--- src/rtl/reset_sequencer_pkg.sv ---
// Shared types and release-timing helpers for the reset sequencer.
package reset_sequencer_pkg;

   typedef enum logic {
      HOLD = 1'b0,
      RUN  = 1'b1
   } state_t;

   // Counter value at which channel idx is released.
   function automatic int unsigned rel_thresh(input int unsigned idx,
                                              input int unsigned rstdelay,
                                              input int unsigned stagger);
      return rstdelay + idx * stagger;
   endfunction

   // Full sequence length: release edge of the last channel relative to the start edge.
   function automatic int unsigned total_cycles(input int unsigned nchan,
                                                input int unsigned rstdelay,
                                                input int unsigned stagger);
      return rstdelay + 1 + (nchan - 1) * stagger;
   endfunction

endpackage

--- src/rtl/reset_sequencer_if.sv ---
// Software request handshake and reset outputs of the reset sequencer.
interface reset_sequencer_if #(
   parameter int unsigned NCHAN = 4
);
   logic             SW_REQ;
   logic [NCHAN-1:0] SW_MASK;
   logic             SW_ACK;
   logic             BUSY;
   logic [NCHAN-1:0] OUT_RST;

   modport master (
      output SW_REQ,
      output SW_MASK,
      input  SW_ACK,
      input  BUSY,
      input  OUT_RST
   );

   modport slave (
      input  SW_REQ,
      input  SW_MASK,
      output SW_ACK,
      output BUSY,
      output OUT_RST
   );
endinterface

--- src/rtl/reset_sequencer.sv ---
// Per-domain reset sequencer: holds NCHAN resets, releases them in index order,
// and accepts masked software reset requests through a req/ack handshake.
module reset_sequencer
   import reset_sequencer_pkg::*;
#(
   parameter int unsigned NCHAN           = 4,
   parameter int unsigned RSTDELAY        = 1,
   parameter int unsigned STAGGER         = 2,
   parameter bit          OUT_ACTIVE_HIGH = 1'b1
) (
   input logic              CLK,
   input logic              IN_RST,
   reset_sequencer_if.slave bus
);

   localparam int unsigned TOTAL      = total_cycles(NCHAN, RSTDELAY, STAGGER);
   localparam int unsigned CNTW       = $clog2(TOTAL + 1);
   localparam logic        RST_ACTIVE = 1'b1;

   state_t           state_q, state_d;
   logic [CNTW-1:0]  cnt_q, cnt_d;
   logic [NCHAN-1:0] mask_q, mask_d;
   (* dont_touch = "true" *) logic [NCHAN-1:0] rst_q;
   logic [NCHAN-1:0] rst_d;
   logic             ack_q, ack_d;
   logic [NCHAN-1:0] rel_c;

   // Per-channel release strobe: true on the edge that clears channel i.
   for (genvar i = 0; i < NCHAN; i++) begin : g_rel
      assign rel_c[i] = (cnt_q == CNTW'(rel_thresh(i, RSTDELAY, STAGGER)));
   end

   // Next-state, counter and handshake logic.
   always_comb begin
      state_d = state_q;
      cnt_d   = cnt_q;
      mask_d  = mask_q;
      rst_d   = rst_q;
      ack_d   = 1'b0;
      case (state_q)
         HOLD: begin
            cnt_d = cnt_q + CNTW'(1);
            rst_d = rst_q & mask_q & ~rel_c;
            if (rel_c[NCHAN-1]) begin
               state_d = RUN;
            end
         end
         RUN: begin
            if (bus.SW_REQ) begin
               ack_d   = 1'b1;
               mask_d  = bus.SW_MASK;
               rst_d   = bus.SW_MASK;
               cnt_d   = '0;
               state_d = HOLD;
            end
         end
      endcase
   end

   always_ff @(posedge CLK) begin
      if (IN_RST == RST_ACTIVE) begin
         state_q <= HOLD;
         cnt_q   <= '0;
         mask_q  <= '1;
         rst_q   <= '1;
         ack_q   <= 1'b0;
      end else begin
         state_q <= state_d;
         cnt_q   <= cnt_d;
         mask_q  <= mask_d;
         rst_q   <= rst_d;
         ack_q   <= ack_d;
      end
   end

   assign bus.SW_ACK = ack_q;
   assign bus.BUSY   = (state_q == HOLD);

   // Polarity is applied only at the port; internal timing is always active-high.
   if (OUT_ACTIVE_HIGH) begin : g_out_hi
      assign bus.OUT_RST = rst_q;
   end else begin : g_out_lo
      assign bus.OUT_RST = ~rst_q;
   end

endmodule

--- src/flat_wrapper.sv ---
// flat-port wrapper written by rule: the top's interface ports become plain ports
module reset_sequencer_flat import reset_sequencer_pkg::*;
#(
   parameter int unsigned NCHAN           = 4,
   parameter int unsigned RSTDELAY        = 1,
   parameter int unsigned STAGGER         = 2,
   parameter bit          OUT_ACTIVE_HIGH = 1'b1
)
  (CLK, IN_RST, bus_SW_REQ, bus_SW_MASK, bus_SW_ACK, bus_BUSY, bus_OUT_RST);
  reset_sequencer_if #(.NCHAN(NCHAN)) bus_i ();
  input logic CLK;
  input logic IN_RST;
  input wire logic [$bits(bus_i.SW_REQ)-1:0] bus_SW_REQ;
  input wire logic [$bits(bus_i.SW_MASK)-1:0] bus_SW_MASK;
  output wire logic [$bits(bus_i.SW_ACK)-1:0] bus_SW_ACK;
  output wire logic [$bits(bus_i.BUSY)-1:0] bus_BUSY;
  output wire logic [$bits(bus_i.OUT_RST)-1:0] bus_OUT_RST;
  assign bus_i.SW_REQ = bus_SW_REQ;
  assign bus_i.SW_MASK = bus_SW_MASK;
  assign bus_SW_ACK = bus_i.SW_ACK;
  assign bus_BUSY = bus_i.BUSY;
  assign bus_OUT_RST = bus_i.OUT_RST;
  reset_sequencer #(.NCHAN(NCHAN), .RSTDELAY(RSTDELAY), .STAGGER(STAGGER), .OUT_ACTIVE_HIGH(OUT_ACTIVE_HIGH)) u_core (.CLK(CLK), .IN_RST(IN_RST), .bus(bus_i));
endmodule
--- config.mk ---
export PLATFORM = asap7
export DESIGN_NAME = reset_sequencer_flat
export DESIGN_NICKNAME = d
export VERILOG_FILES = /design/src/rtl/reset_sequencer_pkg.sv /design/src/rtl/reset_sequencer_if.sv /design/src/rtl/reset_sequencer.sv /design/src/flat_wrapper.sv
export SDC_FILE = /design/constraint.sdc
export NUM_CORES = 1
export LEC_CHECK = 0
export ABC_AREA = 1
export BUFFER_PORTS_ARGS = -buffer_cell BUFx2_ASAP7_75t_R
export CAP_MARGIN = 25
export CORE_MARGIN = 3
export CORE_UTILIZATION = 30
export CORNER = BC
export CTS_CLUSTER_DIAMETER = 15
export DETAILED_ROUTE_END_ITERATION = 6
export HOLD_SLACK_MARGIN = 10.0
export PLACE_DENSITY_LB_ADDON = 0.08
export SYNTH_ARGS = -nofsm -noshare
export SYNTH_HDL_FRONTEND = slang
export SYNTH_SLANG_ARGS = --single-unit
export TNS_END_PERCENT = 30
--- constraint.sdc ---
# times in ps, capacitances in fF
create_clock -name CLK -period 290 [get_ports CLK]
set_input_delay 43.5 -clock CLK [delete_from_list [all_inputs] [get_ports CLK]]
set_output_delay 43.5 -clock CLK [all_outputs]
set_load 1 [all_outputs]
==> results.md, run 1 <==
- Placed insts: 122
- Startpoint Class: flip-flop
- Final Hold Viols: 0
- Critical path peak fanout: 6
- Area leader, netlist: DFFHQNx1
- WP buf/inv: 1
- CTS sink count: 14
- Grt M2 use: 3.76%
- Clock buffer count from CTS: 3
- Static leakage: 6.66 nW
- Core Region: 30.3 sq um
- Critical Path Slowest Stage Cell: DFFHQNx1
- Layout Skew: 1.84 ps
- DRT Wirelength: 168 um
- Largest net degree at the start of global routing: 11
- I/O pin count: 13
- Rows: 20
- Clock Latency Late Sink: 32 ps
- Status: finished, final reports clean
- CP delay by family, top: flip-flops
- Post-Syn Nets: 79
- Largest vdd supply drop: 4160 uV
- First-pass GRT wire length: 281 um
- Synthesized cell area: 9.58 sq um
- Max Clock Freq: 6.31 GHz
- CTS tree: done
- Critical path class: flip-flop to output port
- Synth Warn #: 2
- DRC Markers: 0
- Fin crit share: 54.7%
- RSZ-0062 raised after global routing: false
- Critical path's largest stage delay: 59 ps
- IO Port Bufs: 12
- Die X: 11.7 um
- Gr usage total: 1.69%
- Power density over the cells: 12200 nW/um^2
- Max capacitance violation total: 0
- Final nets: 94
- Mapped Cells: 72
- Minimum clock period: 159 ps
- # fillers: 160
- Gates resized, CTS repair: 0
- Worst Tran Pin Value: 53.7 ps
- Gr ovfl total: 0
- Vias: 559
- CP Cell Sequence: BUFx2
- CP required: 247 ps
- Synth top area share: 42.6%
- N_diodes: 0
- M4 global-route usage: 0.965%
- Clock Tree Root: BUFx2
- Initial drt markers: 1
- Mean post-synth cell area: 0.133 sq um
- WP data arrival: 115 ps
- DR vias/cell: 4.44
- Grt peak-use layer: M2
- Fin cells: 126
- Seq/Total Area, Yosys: 42.6%
- Initial core utilization: 31.6%
- Gpl congestion: 0.442
- Netlist cell types: 15
- Clock tree buffer depth: 2
- Final Max Slew Viols: 0
- Setup TNS: 0 ps
- Worst-path clk slew: 20 ps
- Endpoints failing setup: 0
- Post-DP HPWL: 139 um
- Die Ht: 11.7 um
- GR Util M3: 2.40%
- Top cells by area, synth: DFFHQNx1 43%, OAI21x1 13%, AOI21x1 12%, NOR2x1 8.2%, NAND2x1 6.4%
- HP Class: input pin to flip-flop
- Die area: 136 sq um
- Area Overhead vs Synth: 22.1%
- Post-CTS Hold Fix Bufs: 0
- H-Tree Level Count: 1
- DRT Pass-1 Iters: 2
- DRT antenna net count: 0
- Total power: 143 uW
- Endpoint class of the critical path: output port
- Vias in the first global route: 601
- Layout cell share with drive strength beyond 1: 26.7%
- Setup bufs post-CTS: 0
- Seq cells post-synth: 14
- Wire per inst: 1.33 um
- Max transition margin: 83.2%
==> worst paths after layout <==
kind	from	to	slack [ps]	cells after the start
setup / recovery	u_core.state_q$_SDFF_PP0_	bus_BUSY	131	1
hold / removal	bus_SW_MASK[0]	u_core.bus.OUT_RST[0]$_SDFFE_PP1P_	26	3
setup reg to reg	u_core.state_q$_SDFF_PP0_	u_core.cnt_q[0]$_SDFFE_PP0P_	147	4
hold reg to reg	u_core.bus.OUT_RST[3]$_SDFFE_PP1P_	u_core.bus.OUT_RST[3]$_SDFFE_PP1P_	35	1
==> cells in the mapped netlist <==
cell,number
AOI21x1,10
INVx1,10
OAI21x1,11
DFFHQNx1,14
AND2x2,1
INVx2,1
OR2x2,2
NOR2x1,9
AO21x1,1
NAND2x1,7
BUFx5,1
NOR2x2,2
INVx3,1
AOI211x1,1
BUFx6f,1
==> sequential cells by signal, summed over array words and instances (netlist names) <==
| name | flops |
|---|---|
| u_core.cnt_q | 4 |
| u_core.bus.OUT_RST | 4 |
| u_core.bus.SW_ACK | 1 |
| u_core.state_q | 1 |
| u_core.mask_q | 4 |
==> cells in the final DEF (no fill, tap or decap), types with 2 or more instances in the layout <==
cell and n:
INVx1 10, OAI21x1 11, OR2x2 2, DFFHQNx1 14, NAND2x1 7, NOR2x1 9, AOI21x1 10, BUFx2 15
NOR2x2 2
==> report_power, final <==
part	switching, mW	internal, mW
Sequential	0.00266	0.0756
Clock	0.0258	0.0223
Combinational	0.00958	0.00704
Total	0.0380	0.105
==> stage by stage <==
stage	setup slack (ps)	hold slack [ps]	util [%]	instance area [sq um]
3_5_place_dp	146	35.5	37.5	11.4
4_1_cts	129	25.5	38.6	11.7
6_report	131	26.3	38.6	11.7
2_1_floorplan	162	34.1	-	9.58
5_1_grt	126	25.8	38.6	11.7
3_3_place_gp	148	34.9	37.5	11.4
==> cell families (layout without fill, tap and decap cells) <==
| logic type | Yosys count | count (layout) | synth area share (%) |
|---|---|---|---|
| compound gates | 23 | 23 | 28.3 |
| buf+inv | 14 | 28 | 8.68 |
| flops | 14 | 14 | 42.6 |
| simple gates | 21 | 21 | 20.4 |
==> layer usage <==
layer  share of wire, %  up-vias  wire length [um]
M1                    -      253                 -
M2                   45      283                76
M3                   37       15                62
M4                  7.1        8                12
M5                   10        0                17
M6                    0        0                 0
M7                    0        -                 0
==> cell type report <==
cell class,count,area [sq um],share of cell area (%)
Inverter,12,0.569,4.86
Tap cell,40,1.17,9.98
Timing Repair Buffer,12,0.875,7.48
Clock buffer,4,0.335,2.87
Multi-Input combinational cell,44,4.67,39.9
Sequential cell,14,4.08,34.9
(Power assumes the default switching activity.)
==> run 2: changes to the inputs <==
Clock period 290 ps to 150 ps, I/O delays scaled along.
==> results.md, run 2 (synthesis gave the netlist of run 1 again) <==
- Status: finished, final reports clean
- Clock buffer count from CTS: 3
- Core Region: 30.3 sq um
- Layout cell share with drive strength beyond 1: 32.3%
- Hold wc startpoint: bus_SW_MASK[0]
- CP required: 172 ps
- Commonest non-fill, non-tap cells in the layout: 20 x BUFx2, 14 x DFFHQNx1, 11 x OAI21x1, 10 x INVx1, 10 x AOI21x1
- Worst-path clk slew: 21 ps
- Max Clock Freq: 7.33 GHz
- Initial drt markers: 0
- CP Cell Sequence: NOR2x2 -> INVx3 -> NAND2x1 -> AOI211x1
- Area of the multi-input gates: 4.67 sq um
- # fillers: 166
- Critical path peak fanout: 10
- Max transition margin: 84.0%
- Gr usage total: 1.66%
- Final instance area: 12.2 sq um
- Commonest non-fill, non-tap cell in the layout: BUFx2
- Largest net degree at the start of global routing: 11
- WP data arrival: 158 ps
- Die Ht: 11.7 um
- Vias: 599
- Area Overhead vs Synth: 27.7%
- CTS sink count: 14
- DRC Markers: 0
- Die area: 136 sq um
- Critical path's largest stage delay: 56 ps
- Power density over the cells: 22900 nW/um^2
- Minimum clock period: 136 ps
- H-Tree Level Count: 1
- Total power: 280 uW
- Startpoint Class: flip-flop
- Gpl congestion: 0.445
- Critical path class: flip-flop to flip-flop
- WHS Endpoint: u_core.bus.OUT_RST[0]$_SDFFE_PP1P_
- Rows: 20
- CP Launch Point: u_core.state_q$_SDFF_PP0_
- N_diodes: 0
- DRT Wirelength: 169 um
- Critical Path Slowest Stage Cell: DFFHQNx1
- Hold path cells: 4
- Worst r2r src: u_core.state_q$_SDFF_PP0_
- RR Endpoint: u_core.cnt_q[0]$_SDFFE_PP0P_
- M3 wire len: 60 um
- Worst Tran Pin Value: 51.1 ps
- Endpoints failing setup: 0
- CTS tree: done
- Post-DP HPWL: 140 um
- RSZ-0062 raised after global routing: false
- Reg2reg setup slack: 14 ps
- M4 Routed Length: 10 um
- Wire per inst: 1.27 um
- FF-to-FF path depth: 4
- Static leakage: 7.14 nW
- I/O pin count: 13
- Endpoint class of the critical path: flip-flop
- Vias in the first global route: 595
- Clock Tree Root: BUFx2
- Max capacitance violation total: 0
- Die X: 11.7 um
- Clock tree buffer depth: 2
- Final nets: 101
- Initial core utilization: 31.6%
- Final Hold Viols: 0
- Fin crit share: 91.0%
- DRT Pass-1 Iters: 1
- DR vias/cell: 4.50
- Setup TNS: 0 ps
- Layout Skew: 2.40 ps
- IO Port Bufs: 12
- M2 wire length: 81 um
- Clock Latency Late Sink: 32 ps
- Flip-flop and latch area: 4.08 sq um
- Gates resized, CTS repair: 0
- Largest vdd supply drop: 8150 uV
- DRT antenna net count: 0
- HP Class: input pin to flip-flop
- Placed inst area: 11.5 sq um
- First-pass GRT wire length: 278 um
- Final Max Slew Viols: 0
- Gr ovfl total: 0
[run 2: cell count changes in the layout (fill, tap and decap cells not counted)]
cell,delta
BUFx2,+5
BUFx3,+2
[run 2: timing repair]
| action | 4_1_cts | 5_1_grt |
|---|---|---|
| setup endpoints to repair | 0 | 0 |
| endpoints found under the hold margin | 9 | 0 |
| hold buffers | 5 | 0 |
| setup buffers | 0 | 0 |
[run 2: worst max path at each step]
stage / to
floorplan: u_core.cnt_q[2]$_SDFFE_PP0P_
global placement: u_core.cnt_q[2]$_SDFFE_PP0P_
detailed placement: u_core.cnt_q[2]$_SDFFE_PP0P_
CTS: u_core.cnt_q[0]$_SDFFE_PP0P_
global route: u_core.cnt_q[0]$_SDFFE_PP0P_
finish: u_core.cnt_q[0]$_SDFFE_PP0P_
[run 2: through the flow]
step | hold WS, ps | instances | worst slack [ps] | utilization [%]
2_1_floorplan | 28.2 | 72 | 22.3 | -
3_3_place_gp | 34.9 | 124 | 14.6 | 38.0
3_5_place_dp | 35.1 | 124 | 12.6 | 38.0
4_1_cts | 17.1 | 133 | 13.2 | 40.3
5_1_grt | 16.8 | 133 | 7.51 | 40.3
6_report | 17.4 | 133 | 13.5 | 40.3
[run 2: power by group]
group / switching [mW] / internal, mW / total, mW
Sequential: 0.00505 / 0.146 / 0.151
Clock: 0.0503 / 0.0431 / 0.0934
Combinational: 0.0193 / 0.0159 / 0.0352
Total: 0.0746 / 0.205 / 0.280
[run 2: cell type report]
cell class                      instances  share of cell area (%)
Timing Repair Buffer                   19                    11.6
Tap cell                               40                    9.54
Sequential cell                        14                    33.4
Inverter                               12                    4.65
Clock buffer                            4                    2.74
Multi-Input combinational cell         44                    38.1
[run 2: per-layer routing]
layer	global-route usage (%)	up-vias	share of wire (%)
M4	0.965	10	5.9
M7	0	-	0
M1	-	267	-
M6	0	0	0
M3	2.38	21	36
M2	3.76	301	48
M5	1.21	0	9.5
[run 2: worst max-delay path, delay by kind of cell (launching register included)]
kind                   cells  cell delay, ps
AOI/OAI and AO/OA          1              11
DFF                        1              56
and+or+nand+nor            2              44
buffers and inverters      1              12
